===== config.mk =====
export PLATFORM = ihp-sg13g2
export DESIGN_NAME = fetch_queue
export DESIGN_NICKNAME = d
export VERILOG_FILES = /design/src/rtl/fetch_pkg.sv /design/src/rtl/fetch_queue_mem.sv /design/src/rtl/fetch_queue.sv
export SDC_FILE = /design/constraint.sdc
export NUM_CORES = 1
export LEC_CHECK = 0
export BUFFER_PORTS_ARGS = -buffer_cell sg13g2_buf_2
export CORE_MARGIN = 24
export CORE_UTILIZATION = 58
export DETAILED_ROUTE_END_ITERATION = 6
export GPL_ROUTABILITY_DRIVEN = 1
export PLACE_DENSITY = 0.81
export SYNTH_ARGS = -nofsm -noshare
export SYNTH_HDL_FRONTEND = slang
export SYNTH_HIERARCHICAL = 1
export SYNTH_SLANG_ARGS = --single-unit

===== constraint.sdc =====
create_clock -name clk -period 1.75 [get_ports clk]
set_input_delay 0.175 -clock clk [delete_from_list [all_inputs] [get_ports clk]]
set_output_delay 0.175 -clock clk [all_outputs]
set_load 0.01 [all_outputs]

===== src/rtl/fetch_pkg.sv =====
// Shared types and constants for the instruction fetch queue.
package fetch_pkg;

  localparam int FETCH_AW = 32;
  localparam int FETCH_DW = 32;

  localparam logic [FETCH_AW-1:0] PC_RESET = '0;

  typedef struct packed {
    logic [FETCH_AW-1:0] pc;
    logic [FETCH_DW-1:0] instr;
  } fetch_entry_t;

  // Handshake outcome of a cycle, as seen by the occupancy counter.
  typedef enum logic [1:0] {
    OP_IDLE = 2'b00,
    OP_POP  = 2'b01,
    OP_PUSH = 2'b10,
    OP_BOTH = 2'b11
  } fq_op_e;

endpackage


===== src/rtl/fetch_queue_mem.sv =====
// DEPTH x W storage array: synchronous write, asynchronous read, no data reset.
module fetch_queue_mem #(
  parameter int DEPTH = 4,
  parameter int W     = 64
) (
  input  logic                     clk,
  input  logic                     we,
  input  logic [$clog2(DEPTH)-1:0] waddr,
  input  logic [W-1:0]             wdata,
  input  logic [$clog2(DEPTH)-1:0] raddr,
  output logic [W-1:0]             rdata
);

  logic [W-1:0] mem_q [DEPTH];

  always_ff @(posedge clk) begin
    if (we) begin
      mem_q[waddr] <= wdata;
    end
  end

  assign rdata = mem_q[raddr];

endmodule


===== src/rtl/fetch_queue.sv =====
// Instruction prefetch FIFO between IF and ID with flush on taken jump.
// Optional zero-latency empty-queue bypass: define FETCH_QUEUE_BYPASS_EN.
module fetch_queue
  import fetch_pkg::*;
#(
  parameter int DEPTH = 4,
  parameter int AW    = FETCH_AW,
  parameter int DW    = FETCH_DW
) (
  input  logic                     clk,
  input  logic                     rst,
  input  logic                     flush,
  input  logic                     in_valid,
  input  logic [AW-1:0]            in_pc,
  input  logic [DW-1:0]            in_instr,
  output logic                     in_ready,
  output logic                     out_valid,
  output logic [AW-1:0]            out_pc,
  output logic [DW-1:0]            out_instr,
  input  logic                     out_ready,
  output logic [$clog2(DEPTH):0]   count
);

  localparam int PW = $clog2(DEPTH);
  localparam int CW = PW + 1;
  localparam int EW = AW + DW;

  logic [PW-1:0] wr_ptr_q, wr_ptr_d;
  logic [PW-1:0] rd_ptr_q, rd_ptr_d;
  logic [CW-1:0] count_q, count_d;

  logic          empty;
  logic          bypass;
  logic          bypass_take;
  logic          push;
  logic          pop_mem;
  logic [EW-1:0] rd_data;
  fq_op_e        op;

  assign empty    = (count_q == '0);
  assign in_ready = (count_q != CW'(DEPTH));
  assign count    = count_q;

`ifdef FETCH_QUEUE_BYPASS_EN
  assign bypass      = empty & in_valid & ~flush;
  assign bypass_take = bypass & out_ready;
`else
  assign bypass      = 1'b0;
  assign bypass_take = 1'b0;
`endif

  // A bypassed pair consumed in the same cycle is never written.
  assign push    = in_valid & in_ready & ~flush & ~bypass_take;
  assign pop_mem = ~empty & out_ready & ~flush;
  assign op      = fq_op_e'({push, pop_mem});

  always_comb begin
    out_valid = ~empty | bypass;
    out_pc    = AW'(PC_RESET);
    out_instr = '0;
    if (bypass) begin
      out_pc    = in_pc;
      out_instr = in_instr;
    end else if (!empty) begin
      out_pc    = rd_data[EW-1:DW];
      out_instr = rd_data[DW-1:0];
    end
  end

  always_comb begin
    wr_ptr_d = wr_ptr_q;
    rd_ptr_d = rd_ptr_q;
    count_d  = count_q;
    if (flush) begin
      wr_ptr_d = '0;
      rd_ptr_d = '0;
      count_d  = '0;
    end else begin
      if (push) begin
        wr_ptr_d = wr_ptr_q + PW'(1);
      end
      if (pop_mem) begin
        rd_ptr_d = rd_ptr_q + PW'(1);
      end
      unique case (op)
        OP_PUSH: count_d = count_q + CW'(1);
        OP_POP:  count_d = count_q - CW'(1);
        default: count_d = count_q;
      endcase
    end
  end

  always_ff @(posedge clk or posedge rst) begin
    if (rst) begin
      wr_ptr_q <= '0;
      rd_ptr_q <= '0;
      count_q  <= '0;
    end else begin
      wr_ptr_q <= wr_ptr_d;
      rd_ptr_q <= rd_ptr_d;
      count_q  <= count_d;
    end
  end

  fetch_queue_mem #(
    .DEPTH (DEPTH),
    .W     (EW)
  ) u_mem (
    .clk   (clk),
    .we    (push),
    .waddr (wr_ptr_q),
    .wdata ({in_pc, in_instr}),
    .raddr (rd_ptr_q),
    .rdata (rd_data)
  );

endmodule


==> out/results.md, run 1 <==
| Step | Parameter | Reported |
|---|---|---|
| clock tree | TritonCTS clock tree | done |
| timing | Pins over their fanout limit | 0 |
| setup path | Endpoint class of the critical path | flop |
| placed design | Port Buffers | 137 |
| clock tree | Number of buffers added by the clock tree synthesis step | 42 |
| power and ir drop | Power, Total | 18300 uW |
| power and ir drop | Clock group share of total power | 0.300 |
| clock tree | Later-pin clock latency in the skew report | 300 ps |
| clock tree | Largest buffer count on any clock path | 3 |
| clock tree | Number of buffers inserted by hold repair at cts | 0 |
| clock tree | H-tree levels | 3 |
| power and ir drop | Power per unit of standard cell area | 675 nW/um^2 |
| finish | Number of inserted filler cells in the final layout | 1549 |
| worst hold path | Count of cells along the worst hold path | 2 |
| routing | Routed len/inst | 30.1 um |
| power and ir drop | Switching fraction of total power | 0.165 |
| power and ir drop | Static power due to leakage | 0.895 uW |
| flow run | Max-capacitance violation count | 0 |
| timing | Final min period | 1630 ps |
| routing | Total detailed-routing wirelength | 37.2 mm |
| routing | Count of antenna-violating nets left after detailed routing | 0 |
| power and ir drop | Gate power share | 0.111 |
| timing | Post-route setup TNS | 0 ps |
| routing | Drt pass-1 iters | 4 |
| setup path | Register-to-register path setup slack | 120 ps |
| worst hold path | Endpoint of the worst hold path | u_mem/mem_q[3][44] |
| power and ir drop | Switching power total | 3010 uW |
| finish | Share of final-layout standard cells stronger than drive strength 1 | 0.182 |
| floorplanning | Effective utilization at floorplan | 0.595 |
| floorplanning | Placeable core area | 37900 um^2 |
| clock tree | Root Driver | sg13g2_buf_8 |
| timing | Worst Max-Slew Pin Slew | 300 ps |
| outcome | Outcome | finished clean |
| setup path | Length in cells of the worst reg-to-reg path | 8 |
| finish | Footprint of the multi-input gates | 8140 um^2 |
| floorplanning | Rows | 51 |
| timing | Highest achievable clock rate | 614 MHz |
| global route | Total congestion overflow | 0 |
| synth | Syn. warnings | 4 |
| finish | Final layout net count | 1297 |
| worst hold path | Tightest Hold Check Type | in2reg |
| setup path | Worst-path maximum fanout | 8 |
| routing | Vias per cell | 5.61 |
| timing | Part of the cycle the worst path needs | 0.931 |
| timing | Clk_skew | 7.71 ps |
| timing | Number of hold-slack violations in the final timing report | 0 |
| synth | Number of instances in the synthesized netlist | 753 |
| timing | Slew headroom | 0.880 |
| synth | Post-synthesis cell area | 22600 um^2 |
| setup path | Arrival time of data at the critical path endpoint | 1810 ps |
| power and ir drop | Register share of total power | 0.589 |
| global route | Total track usage | 0.0807 |
| synth | Synthesized area divided by synthesized cell count | 30.0 um^2 |
| timing | Hold_ws | 89.3 ps |
| floorplanning | Die span in y | 245 um |
| setup path | Critical Path Source Type | flop |
| routing | Number of vias in the routed layout | 6922 |
| setup path | CP required | 1930 ps |
| placed design | Detailed placement HPWL | 28.3 mm |
| power and ir drop | Maximum vdd drop | 8.13 mV |
| global route | Pin count of the biggest net entering global routing | 9 |
| floorplanning | Horiz. Die Dim | 245 um |
| setup path | Kind of critical path | reg2reg |
| timing | Number of failing setup endpoints in the final timing report | 0 |
| setup path | Worst R2R End | u_mem/mem_q[0][22] |
| timing | Crit path setup slack, layout | 120 ps |
| finish | Count of inserted antenna diode cells | 0 |
| floorplanning | Well-tap cell count | 0 |
| floorplanning | I/O pin count | 138 |
| power and ir drop | Internal Power | 15200 uW |
| timing | Number of max-slew violations in the final report | 0 |
| global route | Vias in the first global route | 7921 |
| finish | Commonest non-fill, non-tap cell in the layout | sg13g2_dfrbpq_1 |
| clock tree | TritonCTS sink count | 263 |
| global route | Antenna violations before repair | 0 |
| synth | Count of distinct cell types in the synthesized netlist | 29 |
| synth | Share of the yosys chip area belonging to registers | 0.571 |
| synth | Register bit total from synthesis | 263 |
| placed design | Routability-driven placement congestion ratio | 0.532 |
| worst hold path | Startpoint of the worst hold path | in_pc[12] |
| setup path | Crit Reg-Reg Startpoint | count[1] |
| finish | Commonest cells after routing, fill and taps aside | sg13g2_dfrbpq_1 (263), sg13g2_tiehi (256), sg13g2_mux2_1 (255) |
| timing | Setup repair after global routing missed its margin | no |
| finish | Sequential cell area in the final layout | 12900 um^2 |
| global route | Global-route wire length before repair | 57.3 mm |
| placed design | Pre-CTS setup slack | 143 ps |
| finish | Layout overhead on the synthesized area | 19.8% |
| routing | Detailed router's first-iteration violation count | 307 |
| floorplanning | Die footprint | 60100 um^2 |
| clock tree | Clock transition time at the flip-flop clock pins of the worst setup and hold paths | 30 ps |
| routing | Total DRC errors in the routed layout | 0 |
Yosys cell counts:
cell type	instances	area share
sg13g2_nor4_1	3	0.0014
sg13g2_nand2b_1	1	0.00040
sg13g2_o21ai_1	4	0.0016
sg13g2_tiehi	1	0.00032
sg13g2_or4_1	1	0.00064
sg13g2_and4_1	1	0.00064
sg13g2_nand2_1	3	0.00097
sg13g2_nor2_1	5	0.0016
sg13g2_buf_4	5	0.0032
sg13g2_buf_1	1	0.00032
sg13g2_nand3_1	2	0.00080
sg13g2_a21oi_1	6	0.0024
sg13g2_nor3_2	3	0.0022
sg13g2_and2_1	65	0.026
sg13g2_nor2b_1	6	0.0024
sg13g2_buf_8	21	0.022
sg13g2_buf_2	9	0.0036
sg13g2_a221oi_1	1	0.00064
sg13g2_inv_4	2	0.00097
sg13g2_inv_1	4	0.00097
sg13g2_dfrbpq_1	263	0.57
sg13g2_mux2_1	255	0.21
sg13g2_mux2_2	4	0.0035
sg13g2_or3_1	1	0.00056
sg13g2_nand3b_1	1	0.00056
sg13g2_mux4_1	64	0.11
sg13g2_buf_16	18	0.036
sg13g2_inv_2	1	0.00032
sg13g2_and3_1	2	0.0011
sequential cells by signal, summed over array words and instances, names as in the netlist:
signal       cells
u_mem/mem_q    256
count            3
rd_ptr_q         2
wr_ptr_q         2
kinds of logic (layout without fill, tap and decap cells):
kind of cell | count (synthesis) | in the layout | share of synthesized area
AND/OR/NAND/NOR | 94 | 94 | 0.0395
other | 1 | 256 | 0.000322
flip-flops | 263 | 263 | 0.571
AO/OA/AOI/OAI | 11 | 11 | 0.00467
buffers and inverters | 61 | 287 | 0.0676
multiplexers | 323 | 323 | 0.317
per-layer routing:
layer   vias up  GRT usage  wire length (um)
Metal1     3745          -                 -
Metal2     3137      0.193             20100
Metal3       40      0.135             16900
Metal4        0          0               193
Metal5        -          0                 0
worst max-delay path by stage:
stage	start	to	slack [ps]	cells after the start
after global placement	count[0]	u_mem/mem_q[3][56]	190	7
final	count[1]	u_mem/mem_q[0][22]	120	8
after detailed placement	count[1]	u_mem/mem_q[0][22]	140	8
after global routing	count[1]	u_mem/mem_q[0][22]	10	8
after CTS	count[1]	out_pc[7]	20	6
after floorplan	count[0]	u_mem/mem_q[0][0]	420	9
stage by stage:
| stage | instances | area, um^2 | utilization |
|---|---|---|---|
| 2_1_floorplan | 1008 | 24400 | - |
| 3_3_place_gp | 1183 | 25000 | 0.658 |
| 3_5_place_dp | 1183 | 25000 | 0.658 |
| 4_1_cts | 1233 | 27000 | 0.712 |
| 5_1_grt | 1234 | 27000 | 0.712 |
| 6_report | 1234 | 27000 | 0.712 |
power by group through the flow:
stage	combinational (uW)	sequential (uW)	clock, uW
2_1_floorplan	1660	10600	0
3_3_place_gp	1980	10800	0
3_5_place_dp	2020	10800	0
4_1_cts	2050	10800	5510
5_1_grt	2220	10900	5730
6_report	2030	10700	5470
critical path, cell delays in order (launching register included):
cell             delay [ps]
sg13g2_dfrbpq_1         260
sg13g2_nor2_1           100
sg13g2_a21oi_1          140
sg13g2_nor2b_1          240
sg13g2_inv_4             60
sg13g2_nor3_2           130
sg13g2_buf_8            120
sg13g2_buf_1            230
sg13g2_mux2_1           220
layout make-up:
type / instances / area share
clock buffer: 49 / 0.0750
tie: 256 / 0.0688
inverter: 7 / 0.00201
timing repair buffer: 230 / 0.0759
clock inverter: 1 / 0.000201
sequential: 263 / 0.477
multi-input combinational: 428 / 0.301
timing repair:
item                       in CTS  in global routing
setup endpoints to repair       0                 26
resized for setup               0                  1
setup buffers                   0                  1
(Power assumes the default switching activity.)
==> run 2, diff against run 1 <==
Settings changed: SETUP_SLACK_MARGIN set to 0.2.
==> run 2 against run 1 <==
  * Final cell count grew 0.16%
  * Wire length up 0.29%
  * Clock power barely moved
  * Core utilization grew 0.42 points
  * Worst setup slack improved by 120 ps
  * Final area rose by 0.58%
==> out/results.md, run 2 (same netlist as run 1, synthesis figures left out) <==
| Step | Parameter | Reported |
|---|---|---|
| placed design | Routability-driven placement congestion ratio | 0.532 |
| floorplanning | Die footprint | 60100 um^2 |
| setup path | Longest individual stage delay on the worst path | 260 ps |
| floorplanning | Well-tap cell count | 0 |
| timing | Slew headroom | 0.881 |
| finish | Largest Register | u_mem/mem_q |
| power and ir drop | Internal Power | 15300 uW |
| clock tree | Number of buffers inserted by hold repair at cts | 0 |
| floorplanning | Die span in y | 245 um |
| floorplanning | I/O pin count | 138 |
| floorplanning | Effective utilization at floorplan | 0.595 |
| timing | Number of failing setup endpoints in the final timing report | 0 |
| finish | Commonest cells after routing, fill and taps aside | sg13g2_dfrbpq_1 (262), sg13g2_tiehi (256), sg13g2_mux2_1 (255) |
| routing | Number of vias in the routed layout | 6930 |
| setup path | Arrival time of data at the critical path endpoint | 1690 ps |
| worst hold path | Count of cells along the worst hold path | 2 |
| power and ir drop | Switching fraction of total power | 0.165 |
| power and ir drop | Gate power share | 0.112 |
| global route | Global-route wire length before repair | 57.4 mm |
| flow run | Max-capacitance violation count | 0 |
| floorplanning | Rows | 51 |
| setup path | Critical Path Source Type | flop |
| outcome | Outcome | finished clean |
| setup path | CP required | 1930 ps |
| floorplanning | Horiz. Die Dim | 245 um |
| power and ir drop | Switching power total | 3020 uW |
| global route | Busiest layer in global routing | Metal2 |
| power and ir drop | Register share of total power | 0.588 |
| routing | Vias per cell | 5.61 |
| routing | Drt pass-1 iters | 4 |
| routing | Total DRC errors in the routed layout | 0 |
| setup path | Worst-path maximum fanout | 8 |
| timing | Highest achievable clock rate | 664 MHz |
| clock tree | Root Driver | sg13g2_buf_8 |
| clock tree | Later-pin clock latency in the skew report | 300 ps |
| finish | Final layout net count | 1299 |
| routing | Total detailed-routing wirelength | 37.3 mm |
| clock tree | Clock transition time at the flip-flop clock pins of the worst setup and hold paths | 30 ps |
| placed design | Port Buffers | 137 |
| timing | Post-route setup TNS | 0 ps |
| global route | Metal2 routing resource usage after global routing | 0.193 |
| finish | Final core utilization | 0.716 |
| finish | Commonest non-fill, non-tap cell in the layout | sg13g2_dfrbpq_1 |
| global route | Pin count of the biggest net entering global routing | 9 |
| routing | Count of antenna-violating nets left after detailed routing | 0 |
| setup path | Kind of critical path | reg2reg |
| timing | Final min period | 1510 ps |
| floorplanning | Placeable core area | 37900 um^2 |
| power and ir drop | Clock group share of total power | 0.300 |
| timing | Pins over their fanout limit | 0 |
| global route | Global routing Metal4 resource utilization | 0 |
| finish | Share of final-layout standard cells stronger than drive strength 1 | 0.206 |
| global route | Total congestion overflow | 0 |
| clock tree | TritonCTS sink count | 263 |
| setup path | Length in cells of the worst reg-to-reg path | 9 |
| power and ir drop | Static power due to leakage | 0.892 uW |
| setup path | Endpoint class of the critical path | flop |
| worst hold path | Tightest Hold Check Type | in2reg |
| setup path | Buffers & Inverters on Critical Path | 4 |
| timing | Clk_skew | 8.02 ps |
| global route | Total track usage | 0.0808 |
| clock tree | H-tree levels | 3 |
| routing | Routed len/inst | 30.1 um |
| setup path | Crit path max-delay family | simple AND/OR/NAND/NOR gates |
| timing | Worst Max-Slew Pin Slew | 300 ps |
| timing | Setup repair after global routing missed its margin | yes |
| placed design | Detailed placement HPWL | 28.3 mm |
| setup path | Critical-path cell list | nor2_1, a21oi_2, nor2b_2, inv_4, nor3_2, buf_8, buf_1, buf_2, mux2_1 |
| power and ir drop | Power per unit of standard cell area | 672 nW/um^2 |
| finish | Count of inserted antenna diode cells | 0 |
| global route | Antenna violations before repair | 0 |
| setup path | Crit path max-delay cell type | sg13g2_dfrbpq_1 |
| timing | Part of the cycle the worst path needs | 0.861 |
| power and ir drop | Maximum vdd drop | 8.13 mV |
| finish | Layout overhead on the synthesized area | 20.5% |
| timing | Number of max-slew violations in the final report | 0 |
| clock tree | Number of buffers added by the clock tree synthesis step | 42 |
| finish | Max reg flops | 256 |
| clock tree | Largest buffer count on any clock path | 3 |
| clock tree | TritonCTS clock tree | done |
| routing | Detailed router's first-iteration violation count | 297 |
| setup path | Count of cell instances traversed by the critical path | 9 |
| global route | Global-route Metal3 utilization | 0.135 |
| global route | Vias in the first global route | 7929 |
| timing | Number of hold-slack violations in the final timing report | 0 |
run 2: cell count changes in the layout (fill, tap and decap cells not counted), sizes merged:
cell and delta:
buf +2
run 2: timing repair:
action / 4_1_cts / 5_1_grt
gates resized for setup: 16 / 32
endpoints found under the setup margin: 220 / 242
pin swaps: 1 / 1
setup buffers: 3 / 0
cloned: 0 / 0
run 2: cell type report:
type                       instances  area (um^2)
multi-input combinational        428         8150
inverter                           7         54.4
timing repair buffer             232         2200
clock inverter                     1         5.44
fill                            1535        10800
tie                              256         1860
sequential                       263        12900
clock buffer                      49         2030
run 2: routing by layer:
metal	part of all wire	wire length, um
Metal3	0.45	16900
Metal2	0.54	20100
Metal5	0.00016	6
Metal4	0.0052	192
run 2: final timing paths:
kind                                    from                  to  slack [ps]
min reg2reg                u_mem/mem_q[3][8]   u_mem/mem_q[3][8]         310
min in group asynchronous                rst         wr_ptr_q[1]         250
max in group asynchronous                rst         wr_ptr_q[0]        1470
max reg2reg                         count[1]  u_mem/mem_q[0][44]         240
min                                 in_pc[7]  u_mem/mem_q[0][39]          90
max                                 count[1]  u_mem/mem_q[0][44]         240
run 2: power groups by stage:
stage          clock network (uW)  logic (uW)  registers [uW]
6_report                     5470        2050           10700
5_1_grt                      5730        2240           10900
4_1_cts                      5510        2060           10800
3_5_place_dp                    0        2020           10800
3_3_place_gp                    0        1980           10800
2_1_floorplan                   0        1660           10600
run 2: per-stage QoR:
| stage | hold slack (ps) | std cells | area, um^2 | power, uW | worst slack [ps] |
|---|---|---|---|---|---|
| final | 89.5 | 1236 | 27200 | 18300 | 243 |
| after global routing | 50.1 | 1236 | 27200 | 18800 | 151 |
| after CTS | 64.5 | 1236 | 27100 | 18300 | 141 |
| after detailed placement | 310 | 1183 | 25000 | 12800 | 143 |
| after global placement | 308 | 1183 | 25000 | 12800 | 194 |
| after floorplan | 292 | 1008 | 24400 | 12200 | 424 |
==> run 3, diff against run 2 <==
Settings changed: CORE_UTILIZATION 58 to 60, CTS_BUF_LIST set to sg13g2_buf_8, PLACE_DENSITY 0.81 to 0.83.
==> run 3 against run 2 <==
  * Worst setup slack better by 7.3 ps
  * Die area is 2.7% lower
  * Non-clock buffer count is 6 lower
  * Wire length is 0.75% lower
==> out/results.md, run 3 (same netlist as run 1, synthesis figures left out) <==
| Step | Parameter | Reported |
|---|---|---|
| outcome | Outcome | finished clean |
| placed design | Port Buffers | 137 |
| global route | Total congestion overflow | 0 |
| setup path | Arrival time of data at the critical path endpoint | 1320 ps |
| finish | Final layout net count | 1293 |
| global route | Antenna violations before repair | 0 |
| routing | Drt pass-1 iters | 5 |
| timing | Post-route setup TNS | 0 ps |
| clock tree | Number of buffers added by the clock tree synthesis step | 42 |
| finish | Share of final-layout standard cells stronger than drive strength 1 | 0.202 |
| finish | Final core utilization | 0.717 |
| timing | Number of max-slew violations in the final report | 0 |
| setup path | Worst-path maximum fanout | 8 |
| clock tree | H-tree levels | 3 |
| finish | Largest Register | u_mem/mem_q |
| clock tree | Root Driver | sg13g2_buf_8 |
| setup path | Kind of critical path | reg2out |
| timing | Final min period | 1500 ps |
| global route | Vias in the first global route | 7866 |
| timing | Setup repair after global routing missed its margin | yes |
| floorplanning | Placeable core area | 36600 um^2 |
| power and ir drop | Power per unit of standard cell area | 623 nW/um^2 |
| power and ir drop | Static power due to leakage | 0.842 uW |
| clock tree | Number of buffers inserted by hold repair at cts | 0 |
| setup path | Critical Path Source Type | flop |
| finish | Footprint of the multi-input gates | 8150 um^2 |
| floorplanning | Die span in y | 242 um |
| clock tree | Largest buffer count on any clock path | 3 |
| timing | Part of the cycle the worst path needs | 0.857 |
| placed design | Pre-CTS setup slack | 166 ps |
| finish | Max reg flops | 256 |
| setup path | Worst R2R End | u_mem/mem_q[0][25] |
| worst hold path | Tightest Hold Check Type | in2reg |
| routing | Total routed wire length on the Metal2 layer | 19.7 mm |
| global route | Global-route wire length before repair | 56.8 mm |
| flow run | Max-capacitance violation count | 0 |
| timing | Crit path setup slack, layout | 250 ps |
| finish | Commonest non-fill, non-tap cell in the layout | sg13g2_dfrbpq_1 |
| finish | Area of all placed cells without fillers | 26200 um^2 |
| finish | Number of inserted filler cells in the final layout | 1469 |
| timing | Worst Max-Slew Pin Slew | 282 ps |
| setup path | CP required | 1570 ps |
| routing | Total detailed-routing wirelength | 37.0 mm |
| routing | Total DRC errors in the routed layout | 0 |
| timing | Number of hold-slack violations in the final timing report | 0 |
| clock tree | Later-pin clock latency in the skew report | 280 ps |
| setup path | Endpoint class of the critical path | primary output |
| setup path | Length in cells of the worst reg-to-reg path | 8 |
| clock tree | Clock transition time at the flip-flop clock pins of the worst setup and hold paths | 30 ps |
| global route | Pin count of the biggest net entering global routing | 9 |
| routing | Count of antenna-violating nets left after detailed routing | 0 |
| routing | Number of vias in the routed layout | 6883 |
| routing | Detailed router's first-iteration violation count | 242 |
| clock tree | TritonCTS clock tree | done |
| finish | Count of inserted antenna diode cells | 0 |
| timing | Number of failing setup endpoints in the final timing report | 0 |
| floorplanning | Well-tap cell count | 0 |
| placed design | Detailed placement HPWL | 28.2 mm |
| finish | Layout overhead on the synthesized area | 16.2% |
| timing | Clk_skew | 6.38 ps |
| power and ir drop | Maximum vdd drop | 6.83 mV |
| global route | Total track usage | 0.0833 |
| routing | Routed wl Metal4 | 406 um |
| worst hold path | Count of cells along the worst hold path | 2 |
| clock tree | TritonCTS sink count | 263 |
| placed design | Placement-stage cell area | 25000 um^2 |
| routing | Vias per cell | 5.60 |
| worst hold path | Endpoint of the worst hold path | u_mem/mem_q[3][55] |
| floorplanning | Rows | 50 |
| routing | Routed len/inst | 30.1 um |
| routing | Wire length on Metal3 | 16.9 mm |
| finish | Sequential cell area in the final layout | 12900 um^2 |
| finish | Commonest cells after routing, fill and taps aside | sg13g2_dfrbpq_1 (261), sg13g2_tiehi (256), sg13g2_mux2_1 (255) |
| timing | Slew headroom | 0.887 |
| floorplanning | I/O pin count | 138 |
| floorplanning | Effective utilization at floorplan | 0.617 |
| worst hold path | Startpoint of the worst hold path | in_pc[23] |
| timing | Pins over their fanout limit | 0 |
| setup path | Crit Reg-Reg Startpoint | count[0] |
| placed design | Routability-driven placement congestion ratio | 0.539 |
| floorplanning | Horiz. Die Dim | 242 um |
| timing | Highest achievable clock rate | 667 MHz |
| floorplanning | Die footprint | 58500 um^2 |
| setup path | Register-to-register path setup slack | 320 ps |
## run 3: cell count changes in the layout (fill, tap and decap cells not counted), sizes merged
cell | previous run | this run
buf | 281 | 275
## run 3: power breakdown
part	switching, uW	internal [uW]	total [uW]
sequential	545	10200	10700
clock	1500	2060	3560
combinational	681	1350	2030
## run 3: worst max-delay path by stage
stage | startpoint | endpoint | slack (ps) | depth (start not counted)
detailed placement | count[0] | u_mem/mem_q[1][25] | 170 | 8
global route | rd_ptr_q[0] | out_instr[26] | 150 | 5
finish | rd_ptr_q[0] | out_instr[5] | 250 | 5
CTS | rd_ptr_q[0] | out_instr[7] | 200 | 5
floorplan | count[0] | u_mem/mem_q[0][0] | 420 | 9
global placement | in_valid | u_mem/mem_q[2][1] | 230 | 8
## run 3: layout make-up
cell class | instances | share of cell area
inverter | 7 | 0.00208
timing repair buffer | 226 | 0.0799
clock inverter | 1 | 0.000208
sequential | 263 | 0.492
clock buffer | 49 | 0.0441
tie | 256 | 0.0709
multi-input combinational | 428 | 0.311
## run 3: worst max-delay path, stage by stage, from the launching register on
cell             delay, ps
sg13g2_dfrbpq_2        250
sg13g2_buf_4           160
sg13g2_buf_2           200
sg13g2_mux4_1          280
sg13g2_and2_1           80
sg13g2_buf_2            80
## run 3: what timing repair did
action	in CTS	in global routing
setup buffers	1	0
pin swaps	1	2
gates resized for setup	7	20
endpoints found under the setup margin	116	258
## run 3: metal layers
| metal | track usage | part of all wire |
|---|---|---|
| Metal5 | 0 | 0 |
| Metal4 | 0.00127 | 0.011 |
| Metal3 | 0.138 | 0.46 |
| Metal2 | 0.200 | 0.53 |
## run 3: metrics by stage
step           std cells  hold WS, ps  power, uW
4_1_cts             1230         84.1      16400
5_1_grt             1230         76.0      16900
3_5_place_dp        1179          309      12800
6_report            1230          105      16300
3_3_place_gp        1179          308      12700
2_1_floorplan       1008          292      12200
